## src/rtl/punc_mc_control_if.sv

```systemverilog
// Datapath-side bus of the PUnC multi-cycle controller: instruction/condition
// inputs from the datapath and every select/strobe that drives it.
interface punc_mc_control_if;
  logic [15:0] ir;
  logic        n, z, p;
  logic        mem_w_en;
  logic [1:0]  mem_r_addr_sel;
  logic [1:0]  mem_w_addr_sel;
  logic        mem_w_data_sel;
  logic        rf_w_en;
  logic        rf_w_addr_sel;
  logic [1:0]  rf_w_data_sel;
  logic        rf_r0_addr_sel;
  logic        rf_r1_addr_sel;
  logic        ir_ld, pc_ld, pc_clr, pc_inc;
  logic [1:0]  pc_ld_data_sel;
  logic [2:0]  alu_sel;
  logic        cond_ld, cond_ld_data_sel;
  logic        ind_reg_ld;

  modport master (
    input  ir, n, z, p,
    output mem_w_en, mem_r_addr_sel, mem_w_addr_sel, mem_w_data_sel,
           rf_w_en, rf_w_addr_sel, rf_w_data_sel, rf_r0_addr_sel, rf_r1_addr_sel,
           ir_ld, pc_ld, pc_clr, pc_inc, pc_ld_data_sel, alu_sel,
           cond_ld, cond_ld_data_sel, ind_reg_ld
  );

  modport slave (
    output ir, n, z, p,
    input  mem_w_en, mem_r_addr_sel, mem_w_addr_sel, mem_w_data_sel,
           rf_w_en, rf_w_addr_sel, rf_w_data_sel, rf_r0_addr_sel, rf_r1_addr_sel,
           ir_ld, pc_ld, pc_clr, pc_inc, pc_ld_data_sel, alu_sel,
           cond_ld, cond_ld_data_sel, ind_reg_ld
  );
endinterface

```

## src/rtl/punc_mc_control.sv

```systemverilog
// PUnC LC3 multi-cycle controller: fetch/decode/execute sequencing with
// configurable memory read latency, LDI/STI indirection and retire counting.
module punc_mc_control #(
  parameter int unsigned MEM_LAT = 0,
  parameter int unsigned CNT_W   = 16
) (
  input  logic                   clk,
  input  logic                   rst,
  punc_mc_control_if.master      dp,
  output logic                   halted,
  output logic                   illegal,
  output logic [CNT_W-1:0]       retired
);

  typedef enum logic [2:0] {
    S_INIT, S_FETCH, S_DECODE, S_EXEC, S_IND, S_HALT
  } state_t;

  typedef enum logic [3:0] {
    OP_BR  = 4'd0,  OP_ADD = 4'd1,  OP_LD  = 4'd2,  OP_ST   = 4'd3,
    OP_JSR = 4'd4,  OP_AND = 4'd5,  OP_LDR = 4'd6,  OP_STR  = 4'd7,
    OP_RTI = 4'd8,  OP_NOT = 4'd9,  OP_LDI = 4'd10, OP_STI  = 4'd11,
    OP_JMP = 4'd12, OP_RES = 4'd13, OP_LEA = 4'd14, OP_TRAP = 4'd15
  } op_t;

  state_t     state, state_nx;
  op_t        op;
  logic [3:0] wcnt;
  logic       last;
  logic       ret_inc, set_illegal;

  assign op   = op_t'(dp.ir[15:12]);
  assign last = (wcnt == 4'(MEM_LAT));

  // Wait counter restarts on every state change and saturates at MEM_LAT.
  always_ff @(posedge clk) begin
    if (rst) begin
      state   <= S_INIT;
      wcnt    <= '0;
      retired <= '0;
      halted  <= 1'b0;
      illegal <= 1'b0;
    end else begin
      state <= state_nx;
      if (state_nx != state) wcnt <= '0;
      else if (!last)        wcnt <= wcnt + 4'd1;
      if (ret_inc)              retired <= retired + CNT_W'(1);
      if (state_nx == S_HALT)   halted  <= 1'b1;
      if (set_illegal)          illegal <= 1'b1;
    end
  end

  always_comb begin
    state_nx            = state;
    ret_inc             = 1'b0;
    set_illegal         = 1'b0;
    dp.mem_w_en         = 1'b0;
    dp.mem_r_addr_sel   = 2'd0;
    dp.mem_w_addr_sel   = 2'd0;
    dp.mem_w_data_sel   = 1'b0;
    dp.rf_w_en          = 1'b0;
    dp.rf_w_addr_sel    = 1'b0;
    dp.rf_w_data_sel    = 2'd0;
    dp.rf_r0_addr_sel   = 1'b0;
    dp.rf_r1_addr_sel   = 1'b0;
    dp.ir_ld            = 1'b0;
    dp.pc_ld            = 1'b0;
    dp.pc_clr           = 1'b0;
    dp.pc_inc           = 1'b0;
    dp.pc_ld_data_sel   = 2'd0;
    dp.alu_sel          = 3'd0;
    dp.cond_ld          = 1'b0;
    dp.cond_ld_data_sel = 1'b0;
    dp.ind_reg_ld       = 1'b0;
    // Strobes are held off for the whole reset cycle regardless of state.
    if (!rst) begin
      case (state)
        S_INIT: begin
          dp.pc_clr = 1'b1;
          state_nx  = S_FETCH;
        end
        S_FETCH: begin
          if (last) begin
            dp.ir_ld = 1'b1;
            state_nx = S_DECODE;
          end
        end
        S_DECODE: begin
          dp.pc_inc = 1'b1;
          state_nx  = S_EXEC;
        end
        S_EXEC: begin
          state_nx = S_FETCH;
          case (op)
            OP_ADD, OP_AND: begin
              dp.rf_w_en  = 1'b1;
              dp.cond_ld  = 1'b1;
              dp.alu_sel  = {1'b0, op == OP_AND, dp.ir[5]};
            end
            OP_NOT: begin
              dp.rf_w_en = 1'b1;
              dp.cond_ld = 1'b1;
              dp.alu_sel = 3'd4;
            end
            OP_BR: begin
              dp.pc_ld = (dp.n & dp.ir[11]) | (dp.z & dp.ir[10]) | (dp.p & dp.ir[9]);
            end
            OP_JMP: begin
              dp.pc_ld          = 1'b1;
              dp.pc_ld_data_sel = 2'd1;
            end
            OP_JSR: begin
              dp.rf_w_en        = 1'b1;
              dp.rf_w_addr_sel  = 1'b1;
              dp.rf_w_data_sel  = 2'd2;
              dp.pc_ld          = 1'b1;
              dp.pc_ld_data_sel = dp.ir[11] ? 2'd2 : 2'd1;
            end
            OP_LD, OP_LDR: begin
              dp.mem_r_addr_sel   = (op == OP_LD) ? 2'd1 : 2'd2;
              dp.rf_w_data_sel    = 2'd1;
              dp.cond_ld_data_sel = 1'b1;
              if (last) begin
                dp.rf_w_en = 1'b1;
                dp.cond_ld = 1'b1;
              end else begin
                state_nx = S_EXEC;
              end
            end
            OP_LEA: begin
              dp.rf_w_en          = 1'b1;
              dp.rf_w_data_sel    = 2'd3;
              dp.cond_ld          = 1'b1;
              dp.cond_ld_data_sel = 1'b1;
            end
            OP_ST, OP_STR: begin
              dp.mem_w_en       = 1'b1;
              dp.mem_w_addr_sel = (op == OP_ST) ? 2'd1 : 2'd2;
              dp.rf_r0_addr_sel = 1'b1;
              dp.rf_r1_addr_sel = (op == OP_STR);
            end
            OP_LDI, OP_STI: begin
              dp.mem_r_addr_sel = 2'd1;
              if (last) begin
                dp.ind_reg_ld = 1'b1;
                state_nx      = S_IND;
              end else begin
                state_nx = S_EXEC;
              end
            end
            OP_TRAP: begin
              state_nx = S_HALT;
              ret_inc  = 1'b1;
            end
            OP_RTI, OP_RES: begin
              state_nx    = S_HALT;
              set_illegal = 1'b1;
            end
          endcase
          if (state_nx == S_FETCH) ret_inc = 1'b1;
        end
        S_IND: begin
          if (op == OP_LDI) begin
            dp.mem_r_addr_sel   = 2'd3;
            dp.rf_w_data_sel    = 2'd1;
            dp.cond_ld_data_sel = 1'b1;
            if (last) begin
              dp.rf_w_en = 1'b1;
              dp.cond_ld = 1'b1;
              state_nx   = S_FETCH;
              ret_inc    = 1'b1;
            end
          end else begin
            dp.mem_w_en       = 1'b1;
            dp.mem_w_addr_sel = 2'd3;
            dp.rf_r0_addr_sel = 1'b1;
            state_nx          = S_FETCH;
            ret_inc           = 1'b1;
          end
        end
        S_HALT: ;
        default: state_nx = S_INIT;
      endcase
    end
  end

endmodule

```

## src/flat_wrapper.sv

```systemverilog
// flat-port wrapper written by rule: the top's interface ports become plain ports
module punc_mc_control_flat 
#(
  parameter int unsigned MEM_LAT = 0,
  parameter int unsigned CNT_W   = 16
)
  (clk, rst, halted, illegal, retired, dp_ir, dp_n, dp_z, dp_p, dp_mem_w_en, dp_mem_r_addr_sel, dp_mem_w_addr_sel, dp_mem_w_data_sel, dp_rf_w_en, dp_rf_w_addr_sel, dp_rf_w_data_sel, dp_rf_r0_addr_sel, dp_rf_r1_addr_sel, dp_ir_ld, dp_pc_ld, dp_pc_clr, dp_pc_inc, dp_pc_ld_data_sel, dp_alu_sel, dp_cond_ld, dp_cond_ld_data_sel, dp_ind_reg_ld);
  punc_mc_control_if dp_i ();
  input  logic clk;
  input  logic rst;
  output logic halted;
  output logic illegal;
  output logic [CNT_W-1:0] retired;
  input wire logic [$bits(dp_i.ir)-1:0] dp_ir;
  input wire logic [$bits(dp_i.n)-1:0] dp_n;
  input wire logic [$bits(dp_i.z)-1:0] dp_z;
  input wire logic [$bits(dp_i.p)-1:0] dp_p;
  output wire logic [$bits(dp_i.mem_w_en)-1:0] dp_mem_w_en;
  output wire logic [$bits(dp_i.mem_r_addr_sel)-1:0] dp_mem_r_addr_sel;
  output wire logic [$bits(dp_i.mem_w_addr_sel)-1:0] dp_mem_w_addr_sel;
  output wire logic [$bits(dp_i.mem_w_data_sel)-1:0] dp_mem_w_data_sel;
  output wire logic [$bits(dp_i.rf_w_en)-1:0] dp_rf_w_en;
  output wire logic [$bits(dp_i.rf_w_addr_sel)-1:0] dp_rf_w_addr_sel;
  output wire logic [$bits(dp_i.rf_w_data_sel)-1:0] dp_rf_w_data_sel;
  output wire logic [$bits(dp_i.rf_r0_addr_sel)-1:0] dp_rf_r0_addr_sel;
  output wire logic [$bits(dp_i.rf_r1_addr_sel)-1:0] dp_rf_r1_addr_sel;
  output wire logic [$bits(dp_i.ir_ld)-1:0] dp_ir_ld;
  output wire logic [$bits(dp_i.pc_ld)-1:0] dp_pc_ld;
  output wire logic [$bits(dp_i.pc_clr)-1:0] dp_pc_clr;
  output wire logic [$bits(dp_i.pc_inc)-1:0] dp_pc_inc;
  output wire logic [$bits(dp_i.pc_ld_data_sel)-1:0] dp_pc_ld_data_sel;
  output wire logic [$bits(dp_i.alu_sel)-1:0] dp_alu_sel;
  output wire logic [$bits(dp_i.cond_ld)-1:0] dp_cond_ld;
  output wire logic [$bits(dp_i.cond_ld_data_sel)-1:0] dp_cond_ld_data_sel;
  output wire logic [$bits(dp_i.ind_reg_ld)-1:0] dp_ind_reg_ld;
  assign dp_i.ir = dp_ir;
  assign dp_i.n = dp_n;
  assign dp_i.z = dp_z;
  assign dp_i.p = dp_p;
  assign dp_mem_w_en = dp_i.mem_w_en;
  assign dp_mem_r_addr_sel = dp_i.mem_r_addr_sel;
  assign dp_mem_w_addr_sel = dp_i.mem_w_addr_sel;
  assign dp_mem_w_data_sel = dp_i.mem_w_data_sel;
  assign dp_rf_w_en = dp_i.rf_w_en;
  assign dp_rf_w_addr_sel = dp_i.rf_w_addr_sel;
  assign dp_rf_w_data_sel = dp_i.rf_w_data_sel;
  assign dp_rf_r0_addr_sel = dp_i.rf_r0_addr_sel;
  assign dp_rf_r1_addr_sel = dp_i.rf_r1_addr_sel;
  assign dp_ir_ld = dp_i.ir_ld;
  assign dp_pc_ld = dp_i.pc_ld;
  assign dp_pc_clr = dp_i.pc_clr;
  assign dp_pc_inc = dp_i.pc_inc;
  assign dp_pc_ld_data_sel = dp_i.pc_ld_data_sel;
  assign dp_alu_sel = dp_i.alu_sel;
  assign dp_cond_ld = dp_i.cond_ld;
  assign dp_cond_ld_data_sel = dp_i.cond_ld_data_sel;
  assign dp_ind_reg_ld = dp_i.ind_reg_ld;
  punc_mc_control #(.MEM_LAT(MEM_LAT), .CNT_W(CNT_W)) u_core (.clk(clk), .rst(rst), .dp(dp_i), .halted(halted), .illegal(illegal), .retired(retired));
endmodule
```

## config.mk

```make
export PLATFORM = asap7
export DESIGN_NAME = punc_mc_control_flat
export DESIGN_NICKNAME = d
export VERILOG_FILES = /design/src/rtl/punc_mc_control_if.sv /design/src/rtl/punc_mc_control.sv /design/src/flat_wrapper.sv
export SDC_FILE = /design/constraint.sdc
export NUM_CORES = 1
export LEC_CHECK = 0
export BUFFER_PORTS_ARGS = -buffer_cell BUFx2_ASAP7_75t_R
export CAP_MARGIN = 20
export CORE_ASPECT_RATIO = 1.2
export CORE_UTILIZATION = 55
export CORNER = BC
export CTS_CLUSTER_SIZE = 20
export DETAILED_ROUTE_END_ITERATION = 10
export PLACE_DENSITY = 0.82
export RECOVER_POWER = 100
export SLEW_MARGIN = 25
export SYNTH_ARGS = -nofsm -noshare
export SYNTH_HDL_FRONTEND = slang
export SYNTH_SLANG_ARGS = --single-unit
```

## constraint.sdc

```tcl
# times in ps, capacitances in fF
create_clock -name clk -period 440 [get_ports clk]
set_input_delay 66 -clock clk [delete_from_list [all_inputs] [get_ports clk]]
set_output_delay 66 -clock clk [all_outputs]
set_load 5 [all_outputs]
```

# ---- After elaboration in Yosys (flattened, before gate mapping)
# Index checks and enable logic that the tools add are counted.
dict set report word_totals {
  inputBits 21
  ff_bits 25
  out_inout_bits 42
}
dict set report classes {
  reduce_logical 14
  add_sub_neg 2
  muxes 73
  eq_ne 23
  bitwise_logic 5
}
# cell n
set op_table {}
lappend op_table {{$mux W1} 35}
lappend op_table {{$eq A4 B4 Y1 const B} 8}
lappend op_table {{$mux W3} 9}
lappend op_table {{$mux W2} 12}
lappend op_table {{$pmux W2 S2} 5}
lappend op_table {{$pmux W3 S6} 1}
lappend op_table {{$add A16 B1 Y16 const B} 1}
lappend op_table {{$eq A4 B3 Y1 const B} 4}
lappend op_table {{$pmux W1 S2} 8}
lappend op_table {{$reduce_or A2 Y1} 7}
lappend op_table {{$eq A3 B3 Y1 const B} 3}
lappend op_table {{$pmux W3 S3} 1}
lappend op_table {{$eq A4 B2 Y1 const B} 2}
lappend op_table {{$logic_not A4 Y1} 2}
lappend op_table {{$eq A3 B1 Y1 const B} 2}
lappend op_table {{$eq A3 B2 Y1 const B} 2}
lappend op_table {{$pmux W2 S3} 1}
lappend op_table {{$pmux W3 S2} 1}
lappend op_table {{$reduce_or A3 Y1} 2}
lappend op_table {{$reduce_or A5 Y1} 1}
lappend op_table {{$add A4 B1 Y4 const B} 1}
lappend op_table {{$eq A4 B1 Y1 const B} 1}
lappend op_table {{$reduce_or A4 Y1} 1}
lappend op_table {{$and A1 B1 Y1} 3}
lappend op_table {{3 further kinds} 4}

# ---- Longest topological paths before layout
# Gate-level depths: netlist of the first run.
dict set report depth {
  word_depth 9
  depth_mapped 8
}

# ---- Worst setup path after synthesis of the first run
# No wires, ideal clock.
dict set report synth_path {
  path_kind {input to output}
  start {input port rst}
  end {output port dp_mem_w_addr_sel[1]}
  path_stages 6
  path_buffers 1
  arrival_ps 199.5
  slack_ps 174.5
  required_time_ps 374.0
  path_cell_list {NOR2x1 AND3x1 BUFx2 AND3x1 AND3x1 AO21x1}
}
dict set report synth_between {
  elab_chain_len 1
}
# item line_no
set synth_lines {}
lappend synth_lines {{start, declared} flat_wrapper.sv:10} ;# input logic rst;
lappend synth_lines {{$mux W2} punc_mc_control.sv:76} ;# if (!rst) begin
lappend synth_lines {{end, declared} flat_wrapper.sv:20} ;# output wire logic [$bits(dp_i.mem_w_addr_sel)-1:0] dp_mem_w_addr_sel;
# Every way passes these cells.

# ---- Worst setup path after layout of the first run
dict set report layout_path {
  start {register u_core.state[0]}
  end {output port dp_mem_w_addr_sel[1]}
}
dict set report layout_between {
  elab_chain_len 3
  elab_cells_between_ends 4
}
# item line_no
set layout_lines {}
lappend layout_lines {{start, declared} punc_mc_control.sv:26} ;# state_t state, state_nx;
lappend layout_lines {{start signal, assigned} punc_mc_control.sv:44} ;# state <= state_nx;
lappend layout_lines {{$eq A3 B3 Y1 / $eq A3 B2 Y1 (equally long branches)} punc_mc_control.sv:77} ;# case (state)
lappend layout_lines {{$pmux W2 S2 *} punc_mc_control.sv:77}
lappend layout_lines {{$mux W2 *} punc_mc_control.sv:76}
# Every way passes the cells marked *; elsewhere a longest branch is shown, timed or not.

==> summary.txt, run 1 <==
Synthesis
  • Yosys top cell area share: 29.1%
  • Syn avg cell area: 0.115 um^2
  • Largest area contributor in the netlist: DFFHQNx1
  • Most frequent cell after synthesis: INVx1
  • Yosys reg bits: 25
  • Synth top cells by count: INVx1 (27), DFFHQNx1 (25), AND3x1 (18)
  • Synth Instances: 218
  • Sequential area share after synthesis: 29.1%
  • Synth cell types: 32
  • Ys flop type: DFFHQNx1
  • Fraction of registers with async set/reset: 0%
  • Synthesized area: 25.1 um^2
  • Syn Nets: 239
  • Top cells by area, synth: DFFHQNx1 (29%), AND3x1 (6.3%), OAI21x1 (5.6%), INVx1 (4.7%), AO21x1 (4.5%)
  • Synth warn: 1

Global route
  • First-pass GRT wire length: 773 um
  • Number of global-route vias before repair: 1864
  • Total grt overflow: 0
  • GRT Util Overall: 7.51%
  • Largest net degree at the start of global routing: 26

Place
  • I/O Buffers: 53
  • HPWL Detailed: 366 um
  • Dpl ws: 138 ps
  • DP Area: 29.3 um^2
  • Placer Congestion: 0.515

Worst setup path
  • CP dominant cell by count: AND3x1
  • Kind of critical path: flip-flop to primary output
  • R2R depth: 6
  • Worst EP required: 374 ps
  • WP data arrival: 260 ps
  • Maximum fanout along the worst path: 13
  • Crit. End Element: primary output
  • Crit path from: u_core.state[0]$_SDFF_PP0_
  • Slowest cell on crit path: DFFHQNx1
  • Worst r2r dst: u_core.retired[9]$_SDFFE_PP0P_
  • Startpoint Class: flip-flop
  • Worst r2r src: u_core.wcnt[0]$_SDFFE_PP0N_
  • Crit path cell chain: INVx1 -> AND3x1 -> AND3x1 -> AND3x1 -> AO21x1 -> BUFx2
  • Reg2reg setup slack: 170 ps
  • Crit path largest cell delay: 66 ps
  • Critical path destination: dp_mem_w_addr_sel[1]

Hold path
  • Min-Delay Path Class: flip-flop to flip-flop

Die
  • Die area: 76.7 um^2
  • Core Footprint: 44.5 um^2
  • Row Count: 27
  • Starting Density: 56.3%
  • Die height: 9.39 um
  • I/O Pins: 63
  • Die Wd: 8.16 um

Finish
  • Layout Nets: 281
  • Post-route cell area: 29.7 um^2
  • ANT cells: 0
  • Ratio of cells with drive above 1 in the final layout: 38.2%
  • Layout Area Growth over Synthesis: 18.7%

Routing
  • Remaining routing DRC violations: 0
  • Routed wire length: 462 um
  • Vias per cell: 6.50
  • Wire per inst: 1.48 um
  • Post-route ant nets: 0
  • Via count: 2034
  • Router iterations before antenna repair: 4
  • DRT iter0 DRCs: 38

Power and ir drop
  • Power Density: 5790 nW/um^2
  • Final Power: 0.000172 W
  • Pleak: 19.2 nW
  • VDD IR max: 1460 uV

Timing
  • Final Hold Viols: 0
  • Final Max Slew Viols: 0
  • # setup viols final: 0
  • Unrepaired setup endpoints after global routing: false
  • Post-route setup TNS: 0 ps
  • Crit path time final: 326 ps
  • Slew @ Worst Pin: 86.1 ps
  • Min Hold Slack: 36.8 ps
  • Worst slew margin: 73.1%
  • Period utilization: 74.0%
  • Worst Slack Setup Final: 114 ps
  • Peak Freq: 3.07 GHz
  • Skew final: 4.34 ps

Clock network
  • Num Clock Sinks: 25
  • Clock Tree Root: BUFx2
  • Max Root-Sink Buffers: 2
  • Worst-Skew Late Latency: 38 ps
  • CTS buffer count: 3
  • PostCTS Resize Cnt: 0
  • # hold bufs at CTS: 0
  • Clock slew at reported path FFs: 30 ps
  • CTS HTree Levels: 1
  • Post-CTS Setup Bufs: 0
  • CTS tree: built

Outcome
  • Status: complete, no violations

Flow run
  • Max Cap Viol: 0
critical path, delay by kind of cell (launching register included):
kind                   cells  cell delay (ps)
buffers and inverters      2               46
AOI/OAI and AO/OA          1               12
DFF                        1               66
and+or+nand+nor            3               95
state kept, by name, summed over array words and instances (netlist names):
signal and cells:
u_core.wcnt 4, u_core.halted 1, u_core.state 3, u_core.illegal 1, u_core.retired 16
through the flow:
step | instances | util (%)
after global routing | 313 | 66.9
after detailed placement | 309 | 65.9
after global placement | 309 | 65.9
final | 313 | 66.9
after CTS | 313 | 66.9
after floorplan | 218 | -
layout make-up:
type                       count  area [um^2]
fill                         255         14.7
clock buffer                   4        0.452
multi-input combinational    146         15.2
tie                            1       0.0437
sequential                    25         7.29
inverter                      29         1.28
timing repair buffer          54         3.94
tap                           54         1.57
cell usage in the layout, fill, tap and decap left out, drive strengths merged, types with 4 or more instances in the layout:
master,netlist,final
OA21,4,4
OR5,4,4
INV,29,29
AOI21,7,7
BUF,17,58
AND3,18,18
OAI21,12,12
DFFHQN,25,25
OR2,4,4
AND4,10,10
OR3,15,15
NAND2,8,8
AND2,11,11
OR4,8,8
AO32,4,4
AO21,13,13
OA211,6,6
NOR2,8,8
where the power goes:
group          internal (W)  leakage [nW]   total, W  switching, W
Sequential        0.0000866          4.12  0.0000898    0.00000320
Combinational     0.0000131          14.7  0.0000315     0.0000184
Clock             0.0000248         0.359  0.0000509     0.0000261
metal layers:
layer	part of all wire (%)	wire length (um)	up-vias	track usage, %
M1	-	-	852	-
M2	37	173	1057	15.4
M3	49	226	105	15.4
M4	10	48	20	3.45
M5	3.0	14	0	2.43
M6	0	0	0	0
M7	0	0	-	0
logic make-up (layout without fill, tap and decap cells):
| logic type | after synthesis | after routing | share of synthesized area (%) |
|---|---|---|---|
| buffers and inverters | 46 | 87 | 10.2 |
| AOI/OAI and AO/OA | 52 | 52 | 23.3 |
| other | 1 | 1 | 0.175 |
| and+or+nand+nor | 89 | 89 | 34.0 |
| DFF | 25 | 25 | 29.1 |
| xor gates and xnor gates | 5 | 5 | 3.20 |
worst min path at each step:
stage | startpoint | end | slack [ps] | depth (start not counted)
after global routing | u_core.halted$_SDFFE_PP0P_ | u_core.halted$_SDFFE_PP0P_ | 39 | 1
after global placement | u_core.halted$_SDFFE_PP0P_ | u_core.halted$_SDFFE_PP0P_ | 35 | 1
final | u_core.halted$_SDFFE_PP0P_ | u_core.halted$_SDFFE_PP0P_ | 37 | 1
after CTS | u_core.halted$_SDFFE_PP0P_ | u_core.halted$_SDFFE_PP0P_ | 37 | 1
after floorplan | u_core.halted$_SDFFE_PP0P_ | u_core.halted$_SDFFE_PP0P_ | 34 | 1
after detailed placement | u_core.halted$_SDFFE_PP0P_ | u_core.halted$_SDFFE_PP0P_ | 36 | 1
(Power assumes the default switching activity.)
==> run 2, diff against run 1 <==
--- a/config.mk
+++ b/config.mk
@@ -5,6 +5,7 @@
 export SDC_FILE = /design/constraint.sdc
 export NUM_CORES = 1
 export LEC_CHECK = 0
+export ABC_AREA = 1
 export BUFFER_PORTS_ARGS = -buffer_cell BUFx2_ASAP7_75t_R
 export CAP_MARGIN = 20
 export CORE_ASPECT_RATIO = 1.2
@@ -12,7 +13,7 @@
 export CORNER = BC
 export CTS_CLUSTER_SIZE = 20
 export DETAILED_ROUTE_END_ITERATION = 10
-export PLACE_DENSITY = 0.82
+export PLACE_DENSITY = 0.79
 export RECOVER_POWER = 100
 export SLEW_MARGIN = 25
 export SYNTH_ARGS = -nofsm -noshare
==> constraint.sdc (replaced) <==
# times in ps, capacitances in fF
create_clock -name clk -period 301 [get_ports clk]
set_input_delay 45.15 -clock clk [delete_from_list [all_inputs] [get_ports clk]]
set_output_delay 45.15 -clock clk [all_outputs]
set_load 5 [all_outputs]
==> run 2 against run 1 <==
  * Die area is 24% higher
  * Clock skew is 1.7 ps lower
  * Via count is 14% higher
  * Synthesized area is 31% higher
  * Hold slack better by 0.85 ps
  * Sequential power is 41% higher
  * Setup slack worse by 93 ps
  * Global-route usage is 0.33 points higher
  * Sequential share of layout area is 5.2 points lower
  * Total power is 41% higher
  * Combinational power is 89% higher
==> summary.txt, run 2 <==
Routing
  • Post-route ant nets: 0
  • Vias per cell: 5.83
  • DRT iter0 DRCs: 12
  • Routed wire length: 566 um
  • Wire per inst: 1.42 um
  • Via count: 2326
  • Router iterations before antenna repair: 2
  • Remaining routing DRC violations: 0

Place
  • Placer Congestion: 0.559
  • I/O Buffers: 53
  • DP Area: 37.7 um^2
  • HPWL Detailed: 464 um

Finish
  • Layout Nets: 359
  • Layout Area Growth over Synthesis: 15.0%
  • Ratio of cells with drive above 1 in the final layout: 30.6%
  • Most frequent cells in the layout: BUFx2 (60), NAND2x1 (52), INVx1 (40), NOR2x1 (38)
  • Largest register FFs: 16
  • Commonest non-fill, non-tap cell in the layout: BUFx2
  • Post-route cell area: 37.8 um^2
  • Fill cells: 347
  • Largest regs: u_core.retired: 16 flops, u_core.wcnt: 4 flops, u_core.state: 3 flops
  • Top reg by flops: u_core.retired
  • ANT cells: 0

Synthesis
  • Top cells by area, synth: DFFHQNx1 (22%), NAND2x1 (13%), NOR2x1 (9.9%), AOI21x1 (8.9%), XOR2x2 (6.8%)
  • Syn avg cell area: 0.114 um^2
  • Most frequent cell after synthesis: NAND2x1
  • Largest area contributor in the netlist: DFFHQNx1
  • Synth warn: 1
  • Yosys reg bits: 25
  • Yosys top cell area share: 22.2%
  • Sequential area share after synthesis: 22.2%
  • Ys flop type: DFFHQNx1
  • Synth cell types: 31
  • Synth Instances: 288
  • Fraction of registers with async set/reset: 0%
  • Syn Nets: 309
  • Synthesized area: 32.8 um^2
  • Synth top cells by count: NAND2x1 (50), INVx1 (39), NOR2x1 (37)

Worst setup path
  • WP data arrival: 235 ps
  • Kind of critical path: flip-flop to primary output
  • R2R depth: 9
  • Worst EP required: 256 ps
  • Startpoint Class: flip-flop
  • Crit. End Element: primary output
  • Maximum fanout along the worst path: 5

Timing
  • Crit path time final: 280 ps
  • Period utilization: 93.0%
  • Worst slew margin: 77.7%
  • # setup viols final: 0
  • Peak Freq: 3.57 GHz
  • Skew final: 2.67 ps
  • Final Hold Viols: 0
  • Post-route setup TNS: 0 ps
  • Unrepaired setup endpoints after global routing: false
  • Slew @ Worst Pin: 71.4 ps
  • Final Max Slew Viols: 0

Power and ir drop
  • Power Density: 6440 nW/um^2
  • Pleak: 23.8 nW
  • VDD IR max: 1740 uV

Global route
  • GRT Util Overall: 7.84%
  • Total grt overflow: 0
  • Number of global-route vias before repair: 2343
  • Largest net degree at the start of global routing: 21
  • First-pass GRT wire length: 981 um

Clock network
  • # hold bufs at CTS: 0
  • CTS tree: built
  • Num Clock Sinks: 25
  • CTS buffer count: 3
  • Worst-Skew Late Latency: 37 ps
  • PostCTS Resize Cnt: 0
  • Post-CTS Setup Bufs: 0
  • Max Root-Sink Buffers: 2
  • Clock slew at reported path FFs: 31 ps
  • CTS HTree Levels: 1
  • Clock Tree Root: BUFx2

Die
  • Starting Density: 55.9%
  • Die height: 10.5 um
  • I/O Pins: 63
  • Die Wd: 9.05 um
  • Die area: 94.8 um^2
  • Core Footprint: 58.8 um^2
  • Row Count: 31

Hold path
  • Min-Delay Path Class: flip-flop to flip-flop
  • Hold depth: 1

Outcome
  • Status: complete, no violations

Flow run
  • Max Cap Viol: 0
==> run 2: worst max-delay path, stage by stage (launching register included) <==
cell and delay, ps:
DFFHQNx1 45, BUFx2 24, NAND2x1 21, NOR2x1 19
NAND3x1 20, NOR2x1 12, AO21x1 19, AO21x1 17
BUFx2 19
==> run 2: final timing paths <==
path	startpoint	to	slack (ps)
worst max-delay path	u_core.state[0]$_SDFF_PP0_	dp_rf_w_en	21
worst min-delay path	u_core.halted$_SDFFE_PP0P_	u_core.halted$_SDFFE_PP0P_	38
worst max register to register	u_core.state[0]$_SDFF_PP0_	u_core.retired[7]$_SDFFE_PP0P_	63
worst min register to register	u_core.halted$_SDFFE_PP0P_	u_core.halted$_SDFFE_PP0P_	38
==> run 2: through the flow <==
step / cells / power, W / util (%) / worst slack (ps) / hold slack [ps]
after floorplan: 288 / 0.000185 / - / 57.9 / 35.3
after global placement: 395 / 0.000192 / 64.2 / 68.5 / 36.5
after detailed placement: 395 / 0.000193 / 64.2 / 68.0 / 36.6
after CTS: 399 / 0.000245 / 64.7 / 26.3 / 38.1
after global routing: 399 / 0.000251 / 64.3 / 12.5 / 39.5
final: 399 / 0.000243 / 64.3 / 21.0 / 37.6
==> run 2: report_power, final <==
group | switching (W) | total (W) | internal [W] | leakage [nW]
logic | 0.0000406 | 0.0000595 | 0.0000189 | 19.6
registers | 0.000000915 | 0.000127 | 0.000126 | 4.12
clock network | 0.0000388 | 0.0000567 | 0.0000179 | 0.174
==> run 2: area by class of cell <==
type	instances	area, um^2	share of cell area (%)
Sequential cell	25	7.29	19.3
Tap cell	62	1.81	4.78
Timing Repair Buffer	60	4.43	11.7
Multi-Input combinational cell	202	21.9	57.8
Inverter	45	2.07	5.48
Clock buffer	4	0.292	0.772
Tie cell	1	0.0437	0.116
==> run 2: logic make-up (layout without fill, tap and decap cells) <==
kind of cell              after synthesis  count (layout)  synth area share, %
and+or+nand+nor                       133             133                 40.9
xor gates and xnor gates               14              14                 6.84
buffers and inverters                  60             109                 10.6
DFF                                    25              25                 22.2
AOI/OAI and AO/OA                      55              55                 19.4
other                                   1               1                0.133
==> run 2: per-layer routing <==
layer	GRT usage (%)	up-vias	routed length, um
M6	0	0	0
M2	15.8	1214	202
M7	0	-	0
M3	16.4	94	284
M5	2.81	0	25
M1	-	995	-
M4	2.96	23	54
==> run 3, diff against run 2 <==
--- a/config.mk
+++ b/config.mk
@@ -5,11 +5,10 @@
 export SDC_FILE = /design/constraint.sdc
 export NUM_CORES = 1
 export LEC_CHECK = 0
-export ABC_AREA = 1
 export BUFFER_PORTS_ARGS = -buffer_cell BUFx2_ASAP7_75t_R
 export CAP_MARGIN = 20
 export CORE_ASPECT_RATIO = 1.2
-export CORE_UTILIZATION = 55
+export CORE_UTILIZATION = 52
 export CORNER = BC
 export CTS_CLUSTER_SIZE = 20
 export DETAILED_ROUTE_END_ITERATION = 10
==> run 3 against run 2 <==
  * Wire length is 16% lower
  * Largest cell class unchanged
  * Largest power group unchanged
  * Sequential power hardly changed
  * Via count is 11% lower
  * Sequential share of layout area is 4.9 points higher
  * Highest routed layer unchanged
==> summary.txt, run 3 (synthesized netlist as in run 1, its figures left out) <==
Outcome
  • Status: complete, no violations

Worst setup path
  • Slowest cell on crit path: DFFHQNx1
  • Worst EP required: 256 ps
  • R2R depth: 7
  • Crit path largest cell delay: 61 ps
  • WP data arrival: 239 ps
  • Maximum fanout along the worst path: 10
  • CP dominant cell by count: AND3x1
  • Crit. End Element: primary output
  • Crit path cell chain: NOR2x1 -> AND3x1 -> AND3x1 -> AND3x1 -> AO21x1 -> BUFx2
  • Worst path depth: 6
  • Startpoint Class: flip-flop
  • Kind of critical path: flip-flop to primary output
  • Crit path max-delay family: simple AND/OR/NAND/NOR gates
  • WP buf/inv: 1

Clock network
  • CTS HTree Levels: 1
  • Worst-Skew Late Latency: 37 ps
  • Max Root-Sink Buffers: 2
  • PostCTS Resize Cnt: 0
  • Clock slew at reported path FFs: 31 ps
  • CTS buffer count: 3
  • Clock Tree Root: BUFx2
  • # hold bufs at CTS: 0
  • CTS tree: built
  • Post-CTS Setup Bufs: 0
  • Num Clock Sinks: 25

Timing
  • # setup viols final: 0
  • Unrepaired setup endpoints after global routing: false
  • Worst slew margin: 78.5%
  • Crit path time final: 284 ps
  • Skew final: 3.38 ps
  • Final Hold Viols: 0
  • Final Max Slew Viols: 0
  • Slew @ Worst Pin: 68.9 ps
  • Period utilization: 94.4%
  • Peak Freq: 3.52 GHz
  • Post-route setup TNS: 0 ps

Routing
  • Routed wire length: 474 um
  • Via count: 2070
  • Post-route ant nets: 0
  • Router iterations before antenna repair: 4
  • DRT iter0 DRCs: 32
  • Vias per cell: 6.51
  • Remaining routing DRC violations: 0
  • Wire per inst: 1.49 um

Finish
  • Post-route cell area: 30.2 um^2
  • Top reg by flops: u_core.retired
  • Most frequent cells in the layout: BUFx2 (59), INVx1 (27), DFFHQNx1 (25), AND3x1 (18), AO21x1 (13)
  • Layout Nets: 286
  • Commonest non-fill, non-tap cell in the layout: BUFx2
  • Largest register FFs: 16
  • Ratio of cells with drive above 1 in the final layout: 39.4%
  • ANT cells: 0
  • Util after Layout: 66.0%
  • Largest regs: u_core.retired: 16 flops, u_core.wcnt: 4 flops, u_core.state: 3 flops
  • Layout Area Growth over Synthesis: 20.3%

Global route
  • Total grt overflow: 0
  • First-pass GRT wire length: 802 um
  • Largest net degree at the start of global routing: 22
  • Number of global-route vias before repair: 1940
  • GRT Util Overall: 7.59%

Place
  • HPWL Detailed: 374 um
  • I/O Buffers: 53
  • Placer Congestion: 0.522
  • DP Area: 29.8 um^2

Die
  • Starting Density: 54.9%
  • Die height: 9.60 um
  • Row Count: 27
  • Core Footprint: 45.7 um^2
  • Die Wd: 8.34 um
  • I/O Pins: 63
  • Die area: 80.1 um^2

Power and ir drop
  • Power Density: 8430 nW/um^2
  • Seq pwr share: 50.7%
  • VDD IR max: 2250 uV
  • Sw Pwr: 0.0000705 W
  • Clk pwr share: 29.4%
  • Final Power: 0.000254 W
  • Comb power frac: 19.8%
  • Sw Ratio: 27.7%
  • Internal: 0.000184 W
  • Pleak: 19.6 nW

Flow run
  • Max Cap Viol: 0

Hold path
  • Min-Delay Path Class: input pin to flip-flop
  • Hold depth: 2
## run 3: layout make-up
cell class | instances | area, um^2
fill | 277 | 15.5
multi-input combinational | 146 | 15.1
sequential | 25 | 7.29
timing repair buffer | 59 | 4.34
tap | 54 | 1.57
inverter | 29 | 1.30
clock buffer | 4 | 0.452
tie | 1 | 0.0437
## run 3: path summary, 6_finish.rpt
kind	slack (ps)	endpoint	startpoint
worst max-delay path	17	dp_mem_w_addr_sel[1]	u_core.state[1]$_SDFF_PP0_
worst min-delay path	29	u_core.halted$_SDFFE_PP0P_	rst
worst max register to register	26	u_core.retired[15]$_SDFFE_PP0P_	u_core.wcnt[0]$_SDFFE_PP0N_
worst min register to register	37	u_core.halted$_SDFFE_PP0P_	u_core.halted$_SDFFE_PP0P_
## run 3: stage by stage
stage                     instances  hold WS, ps  setup slack, ps
after floorplan                 218         34.4             64.8
after global placement          314         35.3             39.4
after detailed placement        314         35.5             39.3
after CTS                       318         29.2             16.5
after global routing            318         29.9             7.71
final                           318         29.2             16.8
## run 3: power groups by stage
stage	registers (W)	clock network (W)	logic, W
floorplan	0.000133	0	0.0000426
global placement	0.000134	0	0.0000505
detailed placement	0.000134	0	0.0000507
CTS	0.000129	0.0000752	0.0000508
global route	0.000129	0.0000785	0.0000526
finish	0.000129	0.0000748	0.0000503
## run 3: per-layer routing
metal / routed length, um / GRT usage [%] / up-vias / share of wire, %
M7: 0 / 0 / - / 0
M6: 0 / 0 / 0 / 0
M5: 19 / 2.76 / 0 / 4.0
M4: 50 / 3.33 / 19 / 11
M3: 231 / 15.5 / 96 / 49
M2: 173 / 15.3 / 1093 / 36
M1: - / - / 862 / -
